The PDK used here is IHP SG13G2 with a modified .lib file: the timing, capacitance and power values were changed, while the .lef, .gds and wire RC files are unchanged. All results below are for the modified .lib, and differ from what the original PDK gives.

### config.mk
export PLATFORM = ihp-sg13g2
export DESIGN_NAME = line_mem_arbiter
export DESIGN_NICKNAME = d
export VERILOG_FILES = /design/src/rtl/line_mem_arbiter.sv
export SDC_FILE = /design/constraint.sdc
export NUM_CORES = 2
export LEC_CHECK = 0
export ABC_AREA = 1
export BUFFER_PORTS_ARGS = -buffer_cell sg13g2_buf_2
export CAP_MARGIN = 0
export CORE_MARGIN = 22
export CORE_UTILIZATION = 50
export DETAILED_ROUTE_END_ITERATION = 16
export LIB_FILES = /design/modified/sg13g2_stdcell_typ_1p20V_25C.lib
export PLACE_DENSITY = 0.74
export SLEW_MARGIN = 20
export SYNTH_ARGS = -nofsm -noshare
export SYNTH_HDL_FRONTEND = slang
export SYNTH_SLANG_ARGS = --single-unit
export TNS_END_PERCENT = 5
### constraint.sdc
create_clock -name clk -period 2.6 [get_ports clk]
set_input_delay 0.13 -clock clk [delete_from_list [all_inputs] [get_ports clk]]
set_output_delay 0.13 -clock clk [all_outputs]
set_load 0.05 [all_outputs]
### src/rtl/line_mem_arbiter.sv
// Serves one I-cache or D-cache line transfer at a time on the burst memory port; D-side wins in IDLE.
// Response arrives 5 cycles after the request plus one per memory stall; requesters hold their request until resp.
module line_mem_arbiter #(
  parameter int BURST_LEN = 4,
  parameter int BEAT_W    = 64,
  parameter int LINE_W    = BURST_LEN*BEAT_W
) (
  input  logic              clk,
  input  logic              rst,
  input  logic              icache_pmem_read,
  input  logic [31:0]       icache_pmem_address,
  output logic [LINE_W-1:0] icache_pmem_rdata,
  output logic              icache_pmem_resp,
  input  logic              dcache_pmem_read,
  input  logic              dcache_pmem_write,
  input  logic [31:0]       dcache_pmem_address,
  input  logic [LINE_W-1:0] dcache_pmem_wdata,
  output logic [LINE_W-1:0] dcache_pmem_rdata,
  output logic              dcache_pmem_resp,
  output logic              pmem_read,
  output logic              pmem_write,
  output logic [31:0]       pmem_address,
  input  logic [BEAT_W-1:0] pmem_rdata,
  output logic [BEAT_W-1:0] pmem_wdata,
  input  logic              pmem_resp
);
  localparam int CW = (BURST_LEN > 1) ? $clog2(BURST_LEN) : 1;
  localparam logic [CW-1:0] LAST = CW'(BURST_LEN-1);
  localparam logic [31:0] ADDR_MASK = 32'hFFFF_FFE0;

  typedef enum logic [2:0] {IDLE, I_READ, D_READ, D_WRITE, I_DONE, D_DONE} state_t;

  state_t            state;
  logic [CW-1:0]     cnt;
  logic [31:0]       addr;
  logic [LINE_W-1:0] line;
  logic [LINE_W-1:0] fill;

  // Line buffer with the incoming beat merged in, so the last beat lands in rdata on the same edge.
  always_comb begin
    fill = line;
    fill[BEAT_W*cnt +: BEAT_W] = pmem_rdata;
  end

  always_ff @(posedge clk) begin
    if (rst) begin
      state             <= IDLE;
      cnt               <= '0;
      addr              <= '0;
      line              <= '0;
      icache_pmem_rdata <= '0;
      dcache_pmem_rdata <= '0;
    end else begin
      case (state)
        IDLE: begin
          cnt <= '0;
          if (dcache_pmem_write) begin
            state <= D_WRITE;
            addr  <= dcache_pmem_address & ADDR_MASK;
            line  <= dcache_pmem_wdata;
          end else if (dcache_pmem_read) begin
            state <= D_READ;
            addr  <= dcache_pmem_address & ADDR_MASK;
          end else if (icache_pmem_read) begin
            state <= I_READ;
            addr  <= icache_pmem_address & ADDR_MASK;
          end
        end
        I_READ, D_READ: begin
          if (pmem_resp) begin
            line <= fill;
            cnt  <= cnt + CW'(1);
            if (cnt == LAST) begin
              if (state == I_READ) begin
                icache_pmem_rdata <= fill;
                state             <= I_DONE;
              end else begin
                dcache_pmem_rdata <= fill;
                state             <= D_DONE;
              end
            end
          end
        end
        D_WRITE: begin
          if (pmem_resp) begin
            cnt <= cnt + CW'(1);
            if (cnt == LAST) state <= D_DONE;
          end
        end
        I_DONE, D_DONE: state <= IDLE;
        default:        state <= IDLE;
      endcase
    end
  end

  assign pmem_read        = (state == I_READ) || (state == D_READ);
  assign pmem_write       = (state == D_WRITE);
  assign icache_pmem_resp = (state == I_DONE);
  assign dcache_pmem_resp = (state == D_DONE);
  assign pmem_address     = addr;
  assign pmem_wdata       = line[BEAT_W*cnt +: BEAT_W];

endmodule

### ihp-sg13g2_excerpts/config.mk
# Excerpt of ihp-sg13g2/config.mk
# A value set with ?= is a default, which the design's own settings replace.
export DONT_USE_CELLS += \
sg13g2_lgcp_1 \
sg13g2_sighold \
sg13g2_slgcp_1 \
sg13g2_dfrbp_2
export MIN_ROUTING_LAYER    ?= Metal2
export MAX_ROUTING_LAYER    ?= Metal5
### ihp-sg13g2_excerpts/tech.lef
# Excerpt of ihp-sg13g2/lef/sg13g2_tech.lef
LAYER Metal2
  TYPE ROUTING ;
  DIRECTION VERTICAL ;
  PITCH 0.48 ;
  WIDTH 0.20 ;
END Metal2
LAYER Metal3
  TYPE ROUTING ;
  DIRECTION HORIZONTAL ;
  PITCH 0.42 ;
  WIDTH 0.20 ;
END Metal3
LAYER Metal4
  TYPE ROUTING ;
  DIRECTION VERTICAL ;
  PITCH 0.48 ;
  WIDTH 0.20 ;
END Metal4
LAYER Metal5
  TYPE ROUTING ;
  DIRECTION HORIZONTAL ;
  PITCH 0.42 ;
  WIDTH 0.20 ;
END Metal5
# Excerpt of ihp-sg13g2/lef/sg13g2_stdcell.lef
SITE CoreSite
  CLASS CORE ;
  SIZE 0.48 BY 3.78 ;
END CoreSite
### ihp-sg13g2_excerpts/setRC.tcl
# Excerpt of ihp-sg13g2/setRC.tcl
# Resistance in kohm and capacitance in pF, per um of wire. Final timing uses extracted values instead.
set_layer_rc -layer Metal2 -resistance 2.53519E-03 -capacitance 1.69121E-04
set_layer_rc -layer Metal3 -resistance 1.54329E-03 -capacitance 1.82832E-04
set_layer_rc -layer Metal4 -resistance 6.31424E-04 -capacitance 1.66454E-04
set_layer_rc -layer Metal5 -resistance 6.84051E-04 -capacitance 8.57431E-05
set_wire_rc -signal -resistance 2.07259E-03 -capacitance 1.73072E-04
set_wire_rc -clock -resistance 2.48603E-03 -capacitance 1.44812E-04
### ihp-sg13g2_excerpts/modified/cells.lib
/* modified .lib: these are not the original PDK's values */
/* Excerpt of the modified library that the flow read. It holds, for a selection of cell families,
   the type with the most instances after synthesis. It also covers part of the worst setup path
   after layout. Delay tables are given for some arcs of that path, cut to the rows and columns near
   its slews and loads. Where several tables fit an arc's edges, the slowest sets its delay; tables
   that set no delay on this path are left out. The other tables are samples, cut to their first
   index points. Everything else is left out. */
/* /design/modified/sg13g2_stdcell_typ_1p20V_25C.lib (modified) */
library (sg13g2_stdcell_typ_1p20V_25C) {
  delay_model : table_lookup;
  capacitive_load_unit (1,pf);
  leakage_power_unit : "1pW";
  time_unit : "1ns";
  voltage_unit : "1V";
  input_threshold_pct_fall : 50;
  input_threshold_pct_rise : 50;
  nom_voltage : 1.2;
  output_threshold_pct_fall : 50;
  output_threshold_pct_rise : 50;
  slew_lower_threshold_pct_fall : 20;
  slew_lower_threshold_pct_rise : 20;
  slew_upper_threshold_pct_fall : 80;
  slew_upper_threshold_pct_rise : 80;
  power_lut_template (POWER_7x7ds1) {
    variable_1 : input_transition_time;
    variable_2 : total_output_net_capacitance;
  }
  lu_table_template (TIMING_DELAY_7x7ds1) {
    variable_1 : input_net_transition;
    variable_2 : total_output_net_capacitance;
  }
  power_lut_template (passive_POWER_7x1ds1) {
    variable_1 : input_transition_time;
  }
  cell (sg13g2_a21oi_1) {
    area : 9.072;
    cell_leakage_power : 185.453;
    pin (Y) {
      direction : "output";
      function : "!((A1*A2)+B1)";
    }
    pin (A1) {
      direction : "input";
      capacitance : 0.00304406;
    }
    pin (A2) {
      direction : "input";
      capacitance : 0.00307998;
    }
    pin (B1) {
      direction : "input";
      capacitance : 0.00290707;
    }
  }
  cell (sg13g2_a22oi_1) {
    area : 10.8486;
    pin (Y) {
      direction : "output";
      function : "!((A1*A2)+(B1*B2))";
      timing () {
        related_pin : "A1";
        timing_sense : negative_unate;
        timing_type : combinational;
        when : "(A2 * B1)";
        cell_fall (TIMING_DELAY_7x7ds1) {
          index_1 ("0.0186, 0.0966, 0.174");
          index_2 ("0.001, 0.0234");
          values ( \
            "0.0444888, 0.13967", \
            "0.0760862, 0.181709", \
            "0.0964667, 0.219119" \
          );
        }
      }
    }
    pin (A1) {
      direction : "input";
      capacitance : 0.00313465;
    }
    pin (A2) {
      direction : "input";
      capacitance : 0.00312665;
    }
    pin (B1) {
      direction : "input";
      capacitance : 0.00306825;
    }
    pin (B2) {
      direction : "input";
      capacitance : 0.00304554;
    }
  }
  cell (sg13g2_and2_1) {
    area : 9.072;
    cell_leakage_power : 222.928;
    pin (X) {
      direction : "output";
      function : "(A*B)";
      timing () {
        related_pin : "A";
        timing_sense : positive_unate;
        timing_type : combinational;
        cell_rise (TIMING_DELAY_7x7ds1) {
          index_1 ("0.0186, 0.0966");
          index_2 ("0.001, 0.0234");
          values ( \
            "0.0583418, 0.118872", \
            "0.0866687, 0.148056" \
          );
        }
      }
    }
    pin (A) {
      direction : "input";
      capacitance : 0.00272054;
    }
    pin (B) {
      direction : "input";
      capacitance : 0.00271365;
    }
  }
  cell (sg13g2_buf_1) {
    area : 7.2576;
    pin (X) {
      direction : "output";
      function : "A";
      timing () {
        related_pin : "A";
        timing_sense : positive_unate;
        timing_type : combinational;
        cell_rise (TIMING_DELAY_7x7ds1) {
          index_1 ("0.0186, 0.0966, 0.174, 0.3294");
          index_2 ("0.0234, 0.039, 0.0648, 0.108");
          values ( \
            "0.101477, 0.139824, 0.203121, 0.308853", \
            "0.131321, 0.16973, 0.232927, 0.338821", \
            "0.150286, 0.188622, 0.251926, 0.357678", \
            "0.17838, 0.216644, 0.279661, 0.38529" \
          );
        }
      }
    }
    pin (A) {
      direction : "input";
      capacitance : 0.00291977;
    }
  }
  cell (sg13g2_buf_2) {
    area : 9.072;
    cell_leakage_power : 341.305;
    pin (X) {
      direction : "output";
      function : "A";
    }
    pin (A) {
      direction : "input";
      capacitance : 0.00337885;
    }
  }
  cell (sg13g2_dfrbpq_1) {
    area : 48.9888;
    cell_leakage_power : 551.357;
    pin (Q) {
      direction : "output";
      function : "IQ";
      timing () {
        related_pin : "CLK";
        timing_sense : non_unate;
        timing_type : rising_edge;
        cell_fall (TIMING_DELAY_7x7ds1) {
          index_1 ("0.0186, 0.0966");
          index_2 ("0.0234, 0.039");
          values ( \
            "0.217483, 0.25348", \
            "0.256727, 0.292867" \
          );
        }
      }
    }
    pin (CLK) {
      direction : "input";
      capacitance : 0.00271429;
      internal_power () {
        rise_power (passive_POWER_7x1ds1) {
          index_1 ("0.0186, 0.0966, 0.174");
          values ( \
            "0.00740136, 0.00714254, 0.00716022" \
          );
        }
      }
    }
    pin (D) {
      direction : "input";
      capacitance : 0.00139123;
    }
    pin (RESET_B) {
      direction : "input";
      capacitance : 0.00498493;
    }
    ff (IQ,IQN) {
      clear : "RESET_B'";
      clocked_on : "CLK";
      next_state : "D";
    }
  }
  cell (sg13g2_inv_1) {
    area : 5.4432;
    cell_leakage_power : 108.996;
    pin (Y) {
      direction : "output";
      function : "!(A)";
      timing () {
        related_pin : "A";
        timing_sense : negative_unate;
        timing_type : combinational;
        cell_rise (TIMING_DELAY_7x7ds1) {
          index_1 ("0.0186, 0.0966");
          index_2 ("0.001, 0.0234");
          values ( \
            "0.0199478, 0.08235", \
            "0.0386384, 0.123558" \
          );
        }
      }
      internal_power () {
        related_pin : "A";
        rise_power (POWER_7x7ds1) {
          index_1 ("0.0186, 0.0966");
          index_2 ("0.001, 0.0234");
          values ( \
            "0.00154874, 0.00199158", \
            "0.00154828, 0.00174507" \
          );
        }
      }
    }
    pin (A) {
      direction : "input";
      capacitance : 0.00338359;
    }
  }
  cell (sg13g2_nand2_1) {
    area : 7.2576;
    cell_leakage_power : 133.243;
    pin (Y) {
      direction : "output";
      function : "!(A*B)";
      timing () {
        related_pin : "B";
        timing_sense : negative_unate;
        timing_type : combinational;
        cell_rise (TIMING_DELAY_7x7ds1) {
          index_1 ("0.0966, 0.174");
          index_2 ("0.001, 0.0234");
          values ( \
            "0.079922, 0.204214", \
            "0.100885, 0.257193" \
          );
        }
      }
    }
    pin (A) {
      direction : "input";
      capacitance : 0.00294365;
    }
    pin (B) {
      direction : "input";
      capacitance : 0.00303768;
    }
  }
  cell (sg13g2_nor2_1) {
    area : 7.2576;
    cell_leakage_power : 96.1913;
    pin (Y) {
      direction : "output";
      function : "!(A+B)";
      internal_power () {
        related_pin : "B";
        rise_power (POWER_7x7ds1) {
          index_1 ("0.0186, 0.0966, 0.174");
          index_2 ("0.001, 0.0234, 0.039");
          values ( \
            "0.00231879, 0.0027525, 0.0027551", \
            "0.0022322, 0.00248956, 0.00252643", \
            "0.00239216, 0.0024666, 0.00248637" \
          );
        }
      }
    }
    pin (A) {
      direction : "input";
      capacitance : 0.00297987;
    }
    pin (B) {
      direction : "input";
      capacitance : 0.00286068;
    }
  }
  cell (sg13g2_nor2_2) {
    area : 10.8864;
    pin (Y) {
      direction : "output";
      function : "!(A+B)";
      timing () {
        related_pin : "A";
        timing_sense : negative_unate;
        timing_type : combinational;
        cell_rise (TIMING_DELAY_7x7ds1) {
          index_1 ("0.174, 0.3294");
          index_2 ("0.039, 0.0648");
          values ( \
            "0.217958, 0.297621", \
            "0.26485, 0.351539" \
          );
        }
      }
    }
    pin (A) {
      direction : "input";
      capacitance : 0.00568725;
    }
    pin (B) {
      direction : "input";
      capacitance : 0.00549223;
    }
  }
  cell (sg13g2_o21ai_1) {
    area : 9.072;
    cell_leakage_power : 224.153;
    pin (Y) {
      direction : "output";
      function : "!((A1+A2)*B1)";
      timing () {
        related_pin : "A1";
        timing_sense : negative_unate;
        timing_type : combinational;
        cell_rise (TIMING_DELAY_7x7ds1) {
          index_1 ("0.0186, 0.0966, 0.174");
          index_2 ("0.001, 0.0234, 0.039");
          values ( \
            "0.0688467, 0.230336, 0.340914", \
            "0.0982087, 0.263713, 0.374582", \
            "0.117301, 0.292278, 0.403553" \
          );
        }
      }
    }
    pin (A1) {
      direction : "input";
      capacitance : 0.00296696;
    }
    pin (A2) {
      direction : "input";
      capacitance : 0.00293973;
    }
    pin (B1) {
      direction : "input";
      capacitance : 0.00282447;
    }
  }
  cell (sg13g2_tiehi) {
    area : 7.2576;
    cell_leakage_power : 110.906;
    pin (L_HI) {
      direction : "output";
      function : "1";
    }
  }
}
# results with the modified .lib
---- Cells and area after synthesis, for the excerpt's cell types ----
cells by type
  cell                           count  area of all instances (µm²)
  inv_1                          1,353  7,364.6
  nor2_1                         1,240  8,999.4
  dfrbpq_1                       800    39,191.0
  a21oi_1                        698    6,332.3
  o21ai_1                        541    4,908.0
  nor2_2                         247    2,688.9
  buf_2                          217    1,968.6
  buf_1                          167    1,212.0
  a22oi_1                        128    1,388.6
  nand2_1                        70     508.0
  and2_1                         1      9.1
  tiehi                          1      7.3
  types not in the excerpt (13)  1,070  11,416.2
  total                          6,533  85,994.1

---- Cell delays on the worst setup path of the routed design ----
With extracted wires. A load is pins plus wire; the timer also models wire resistance, so a delay can differ from the table's value at that load.
start of the path
  kind .................................... reg-to-output
  launch clock arrival .................... 0.3384 ns
arc by arc
  cell      pins      edge in and out  input wire delay (ns)  input slew (ns)  fanout  load (pF)  cell delay (ns)  output arrival (ns)
  dfrbpq_1  CLK -> Q  rise -> fall     0.0000                 0.0240           5       0.0310     0.2373           0.5757
  buf_1     A -> X    fall -> fall     0.0005                 0.1044           8       0.0689     0.2141           0.7904
  nor2_2    A -> Y    fall -> rise     0.0014                 0.1908           6       0.0588     0.2840           1.0759
  buf_2     A -> X    rise -> rise     0.0009                 0.2819           6       0.0560     0.2008           1.2775
  buf_2     A -> X    rise -> rise     0.0042                 0.1082           8       0.0525     0.1540           1.4357
  buf_1     A -> X    rise -> rise     0.0025                 0.1000           8       0.0406     0.1739           1.6122
  buf_1     A -> X    rise -> rise     0.0008                 0.1501           5       0.0262     0.1511           1.7641
  a22oi_1   A1 -> Y   rise -> fall     0.0004                 0.0997           1       0.0126     0.1320           1.8965
  nand2_1   B -> Y    fall -> rise     0.0002                 0.1033           1       0.0055     0.1075           2.0042
  buf_2     A -> X    rise -> rise     0.0000                 0.0774           1       0.0630     0.1546           2.1588
at the end point
  arrival time ............................ 2.1622 ns
  required time ........................... 2.4700 ns
  slack ................................... 0.3078 ns

# results with the modified .lib
==> impl_metrics.prom <==
# TYPE chip_impl_metric gauge
chip_impl_info{name="run_status",value="finished, violations left"} 1
chip_impl_info{name="violations",value="max-fanout violations"} 1
chip_impl_metric{name="report.final.setup_viol",unit=""} 0
chip_impl_metric{name="wirelength",unit="mm"} 243
chip_impl_metric{name="largest_net_degree_at_the_start_of_global_routing",unit=""} 17
chip_impl_metric{name="worst_r2r_path_cells",unit=""} 12
chip_impl_metric{name="synth_top_cell_area_share",unit=""} 0.456
chip_impl_info{name="timing_worst_setup_path_type",value="reg2out"} 1
chip_impl_metric{name="area_growth_syn_to_layout",unit="%"} 25.6
chip_impl_metric{name="clock_sink_count",unit=""} 800
chip_impl_metric{name="pin_count",unit=""} 1002
chip_impl_info{name="final_common_cell",value="sg13g2_inv_1"} 1
chip_impl_metric{name="clk_latency",unit="ps"} 350
chip_impl_metric{name="tightest_slew",unit="ps"} 340
chip_impl_metric{name="synth.yosys.warnings",unit=""} 1
chip_impl_metric{name="average_size_of_a_mapped_cell",unit="um2"} 13.2
chip_impl_metric{name="yosys.cell_types.count",unit=""} 25
chip_impl_metric{name="stdcell_area",unit="um2"} 108000
chip_impl_metric{name="place_area",unit="um2"} 101000
chip_impl_metric{name="dp.cells",unit=""} 8582
chip_impl_info{name="dominantRegCellSynth",value="sg13g2_dfrbpq_1"} 1
chip_impl_metric{name="dr.pass1.iters",unit=""} 5
chip_impl_metric{name="dr.first_iter.drc_count",unit=""} 3326
chip_impl_metric{name="number_of_vias_per_cell",unit=""} 5.54
chip_impl_metric{name="post_synth_instance_area",unit="um2"} 86000
chip_impl_info{name="timing.critical_path.from_type",value="register"} 1
chip_impl_metric{name="cts.reportedPaths.clkPinSlew",unit="ps"} 20
chip_impl_metric{name="postSynthRegisterBits",unit=""} 800
chip_impl_metric{name="area_of_the_die",unit="um2"} 210000
chip_impl_metric{name="grt_pass1_vias",unit=""} 47500
chip_impl_metric{name="worstPathMaxFanout",unit=""} 8
chip_impl_metric{name="worstSetupPathDepth",unit=""} 9
chip_impl_metric{name="worst-r2r-setup-slack",unit="ps"} 420
chip_impl_info{name="min_path_type",value="in2reg"} 1
chip_impl_metric{name="cts_buffer_depth",unit=""} 3
chip_impl_metric{name="coreArea",unit="um2"} 171000
chip_impl_metric{name="rows",unit=""} 109
chip_impl_info{name="tritoncts",value="built"} 1
chip_impl_metric{name="die_height",unit="um"} 459
chip_impl_metric{name="non_filler_cells_in_the_finished_layout",unit=""} 8770
chip_impl_metric{name="synth-seq-area-share",unit=""} 0.456
chip_impl_metric{name="routabilityCongestion",unit=""} 0.632
chip_impl_metric{name="wl_per_cell",unit="um"} 27.7
chip_impl_metric{name="worstHoldPathCells",unit=""} 5
chip_impl_metric{name="grt_use_total",unit=""} 0.144
chip_impl_metric{name="critical_path.n_buffers_inverters",unit=""} 6
chip_impl_info{name="worst_path_dominant_cell_family",value="buffers and inverters"} 1
chip_impl_metric{name="antenna_left",unit=""} 0
chip_impl_metric{name="timing.final.crit_share",unit=""} 0.882
chip_impl_metric{name="insertedDiodeCount",unit=""} 0
chip_impl_metric{name="cp_data_required_time",unit="ps"} 2470
chip_impl_info{name="clock_tree.root_cell",value="sg13g2_buf_16"} 1
chip_impl_metric{name="drv_fanout",unit=""} 1
chip_impl_metric{name="hold_violations",unit=""} 0
chip_impl_metric{name="num_tap_cells",unit=""} 0
chip_impl_metric{name="number_of_instances_in_the_synthesized_netlist",unit=""} 6533
chip_impl_metric{name="critPathMaxStageDelay",unit="ps"} 280
chip_impl_metric{name="report.final.slew_viol_count",unit=""} 0
chip_impl_metric{name="power.leakage",unit="uW"} 7.99
chip_impl_info{name="crit_chain",value="buf_1 -> nor2_2 -> buf_2 -> buf_2 -> buf_1 -> buf_1 -> a22oi_1 -> nand2_1 -> buf_2"} 1
chip_impl_metric{name="achievable-frequency",unit="MHz"} 436
chip_impl_info{name="grt_setup_unrepaired",value="yes"} 1
chip_impl_metric{name="grt_first_pass_wirelength",unit="mm"} 352
chip_impl_metric{name="final_worst_clock_skew",unit="ps"} 14.3
chip_impl_metric{name="total_negative_slack",unit="ps"} 0
chip_impl_info{name="hold_path_end",value="icache_pmem_rdata[206]$_SDFFE_PP0P_"} 1
chip_impl_metric{name="nNetsFinal",unit=""} 9150
chip_impl_metric{name="worst_ep_arrival_time",unit="ps"} 2160
chip_impl_metric{name="port-buffer-count",unit=""} 986
chip_impl_metric{name="final_period_minus_worst_setup_slack",unit="ps"} 2290
chip_impl_metric{name="cts_h_tree_depth",unit=""} 4
chip_impl_info{name="crit-reg2reg-launch",value="state[1]$_SDFFE_PP0P_"} 1
chip_impl_info{name="worst_hold_startpoint",value="pmem_rdata[14]"} 1
chip_impl_info{name="mostFrequentLayoutCells",value="sg13g2_inv_1, sg13g2_nor2_1, sg13g2_buf_2"} 1
chip_impl_info{name="yosys-top-cells-area",value="sg13g2_dfrbpq_1, sg13g2_nor2_1, sg13g2_inv_1, sg13g2_nor3_1, sg13g2_a21oi_1"} 1
chip_impl_info{name="synth_top_cell_by_area",value="sg13g2_dfrbpq_1"} 1
chip_impl_metric{name="route.vias.total",unit=""} 48600
chip_impl_metric{name="max-cap-violations",unit=""} 0
chip_impl_info{name="worstSetupEndpointType",value="output pin"} 1
chip_impl_info{name="crit_reg_reg_endpoint",value="line[250]$_SDFFE_PP0P_"} 1
chip_impl_metric{name="cts_buffers",unit=""} 117
chip_impl_metric{name="initial_antenna_violation_count",unit=""} 1
chip_impl_metric{name="initial_utilization",unit=""} 0.504
chip_impl_metric{name="worst_ir_drop_vdd",unit="mV"} 12.5
chip_impl_metric{name="detailed_place_hpwl",unit="mm"} 201
chip_impl_metric{name="slew-limit-headroom",unit=""} 0.864
chip_impl_metric{name="drt_drc_violations_left",unit=""} 0
chip_impl_metric{name="final_layout_size_suffix_gt1_frac",unit=""} 0.181
chip_impl_metric{name="cts_resized",unit=""} 0
chip_impl_metric{name="dieWidth",unit="um"} 459
chip_impl_metric{name="power-per-cell-area",unit="nW/um2"} 320
chip_impl_info{name="crit_slowest_cell",value="sg13g2_nor2_2"} 1
chip_impl_metric{name="grt_overflow",unit=""} 0
[layout make-up]
type | instances | area, um2
Sequential cell | 800 | 39200
Fill cell | 9154 | 62700
Clock buffer | 129 | 5850
Inverter | 1358 | 7400
Multi-Input combinational cell | 3862 | 34000
Timing Repair Buffer | 1816 | 15800
Tie cell | 805 | 5840
[logic make-up (layout without fill, tap and decap cells)]
| family | after synthesis | count (layout) | share of synthesized area |
|---|---|---|---|
| and+or+nand+nor | 2495 | 2495 | 0.248 |
| buffers and inverters | 1869 | 3303 | 0.149 |
| AOI/OAI and AO/OA | 1367 | 1367 | 0.147 |
| DFF | 800 | 800 | 0.456 |
| other | 2 | 805 | 0.000169 |
[routing by layer]
layer / up-vias / wire [um] / track usage
Metal4: 24 / 14600 / 0.00740
Metal5: - / 194 / 0
Metal1: 24600 / - / -
Metal3: 1849 / 110000 / 0.235
Metal2: 22100 / 119000 / 0.346
[worst max-delay path by stage]
stage,start,to,slack [ps]
after global placement,cnt[0]$_SDFFE_PP0P_,line[69]$_SDFFE_PP0P_,460
after global routing,cnt[1]$_SDFFE_PP0P_,pmem_wdata[49],0.8
after detailed placement,state[0]$_SDFFE_PP0P_,line[193]$_SDFFE_PP0P_,450
after floorplan,cnt[0]$_SDFFE_PP0P_,pmem_wdata[10],1310
after CTS,cnt[0]$_SDFFE_PP0P_,pmem_wdata[40],10
final,cnt[1]$_SDFFE_PP0P_,pmem_wdata[49],310
[cell usage after synthesis, types with 2 or more instances]
library cell and count:
sg13g2_buf_2 217, sg13g2_o21ai_1 541, sg13g2_dfrbpq_1 800, sg13g2_nor2_1 1240
sg13g2_nand2_1 70, sg13g2_nor3_1 709, sg13g2_nor2_2 247, sg13g2_nor2b_1 60
sg13g2_a21oi_1 698, sg13g2_inv_1 1353, sg13g2_inv_2 4, sg13g2_a22oi_1 128
sg13g2_buf_4 91, sg13g2_nor4_1 2, sg13g2_nor3_2 3, sg13g2_buf_1 167
sg13g2_buf_8 32, sg13g2_nor2b_2 161, sg13g2_buf_16 4
[state kept, by name (all words and copies together) (netlist names)]
register,flops
pmem_address,27
dcache_pmem_rdata,256
line,256
icache_pmem_rdata,256
cnt,2
state,3
[tightest hold or removal path: cells and delay by family]
family / cells / cell delay, ps
AO/OA/AOI/OAI: 3 / 170
buffers and inverters: 2 / 100
[stage by stage]
| step | hold WS, ps | setup slack, ps | power (uW) | utilization |
|---|---|---|---|---|
| 2_1_floorplan | 270 | 1310 | 22100 | - |
| 3_5_place_dp | 289 | 445 | 25400 | 0.593 |
| 3_3_place_gp | 286 | 456 | 25200 | 0.593 |
| 4_1_cts | 4.23 | 9.57 | 34400 | 0.633 |
| 6_report | 130 | 308 | 34600 | 0.633 |
| 5_1_grt | 35.8 | 0.777 | 36400 | 0.633 |
[power breakdown]
part	internal [uW]	switching (uW)
combinational	3560	9100
clock	4750	4130
sequential	12500	532
total	20800	13800
[timing repair]
| item | 4_1_cts | 5_1_grt |
|---|---|---|
| setup endpoints to repair | 0 | 13 |
| endpoints found under the hold margin | 31 | 0 |
| hold buffers | 56 | 0 |
| setup buffers | 0 | 3 |
Power figures use the tool's default switching activity.
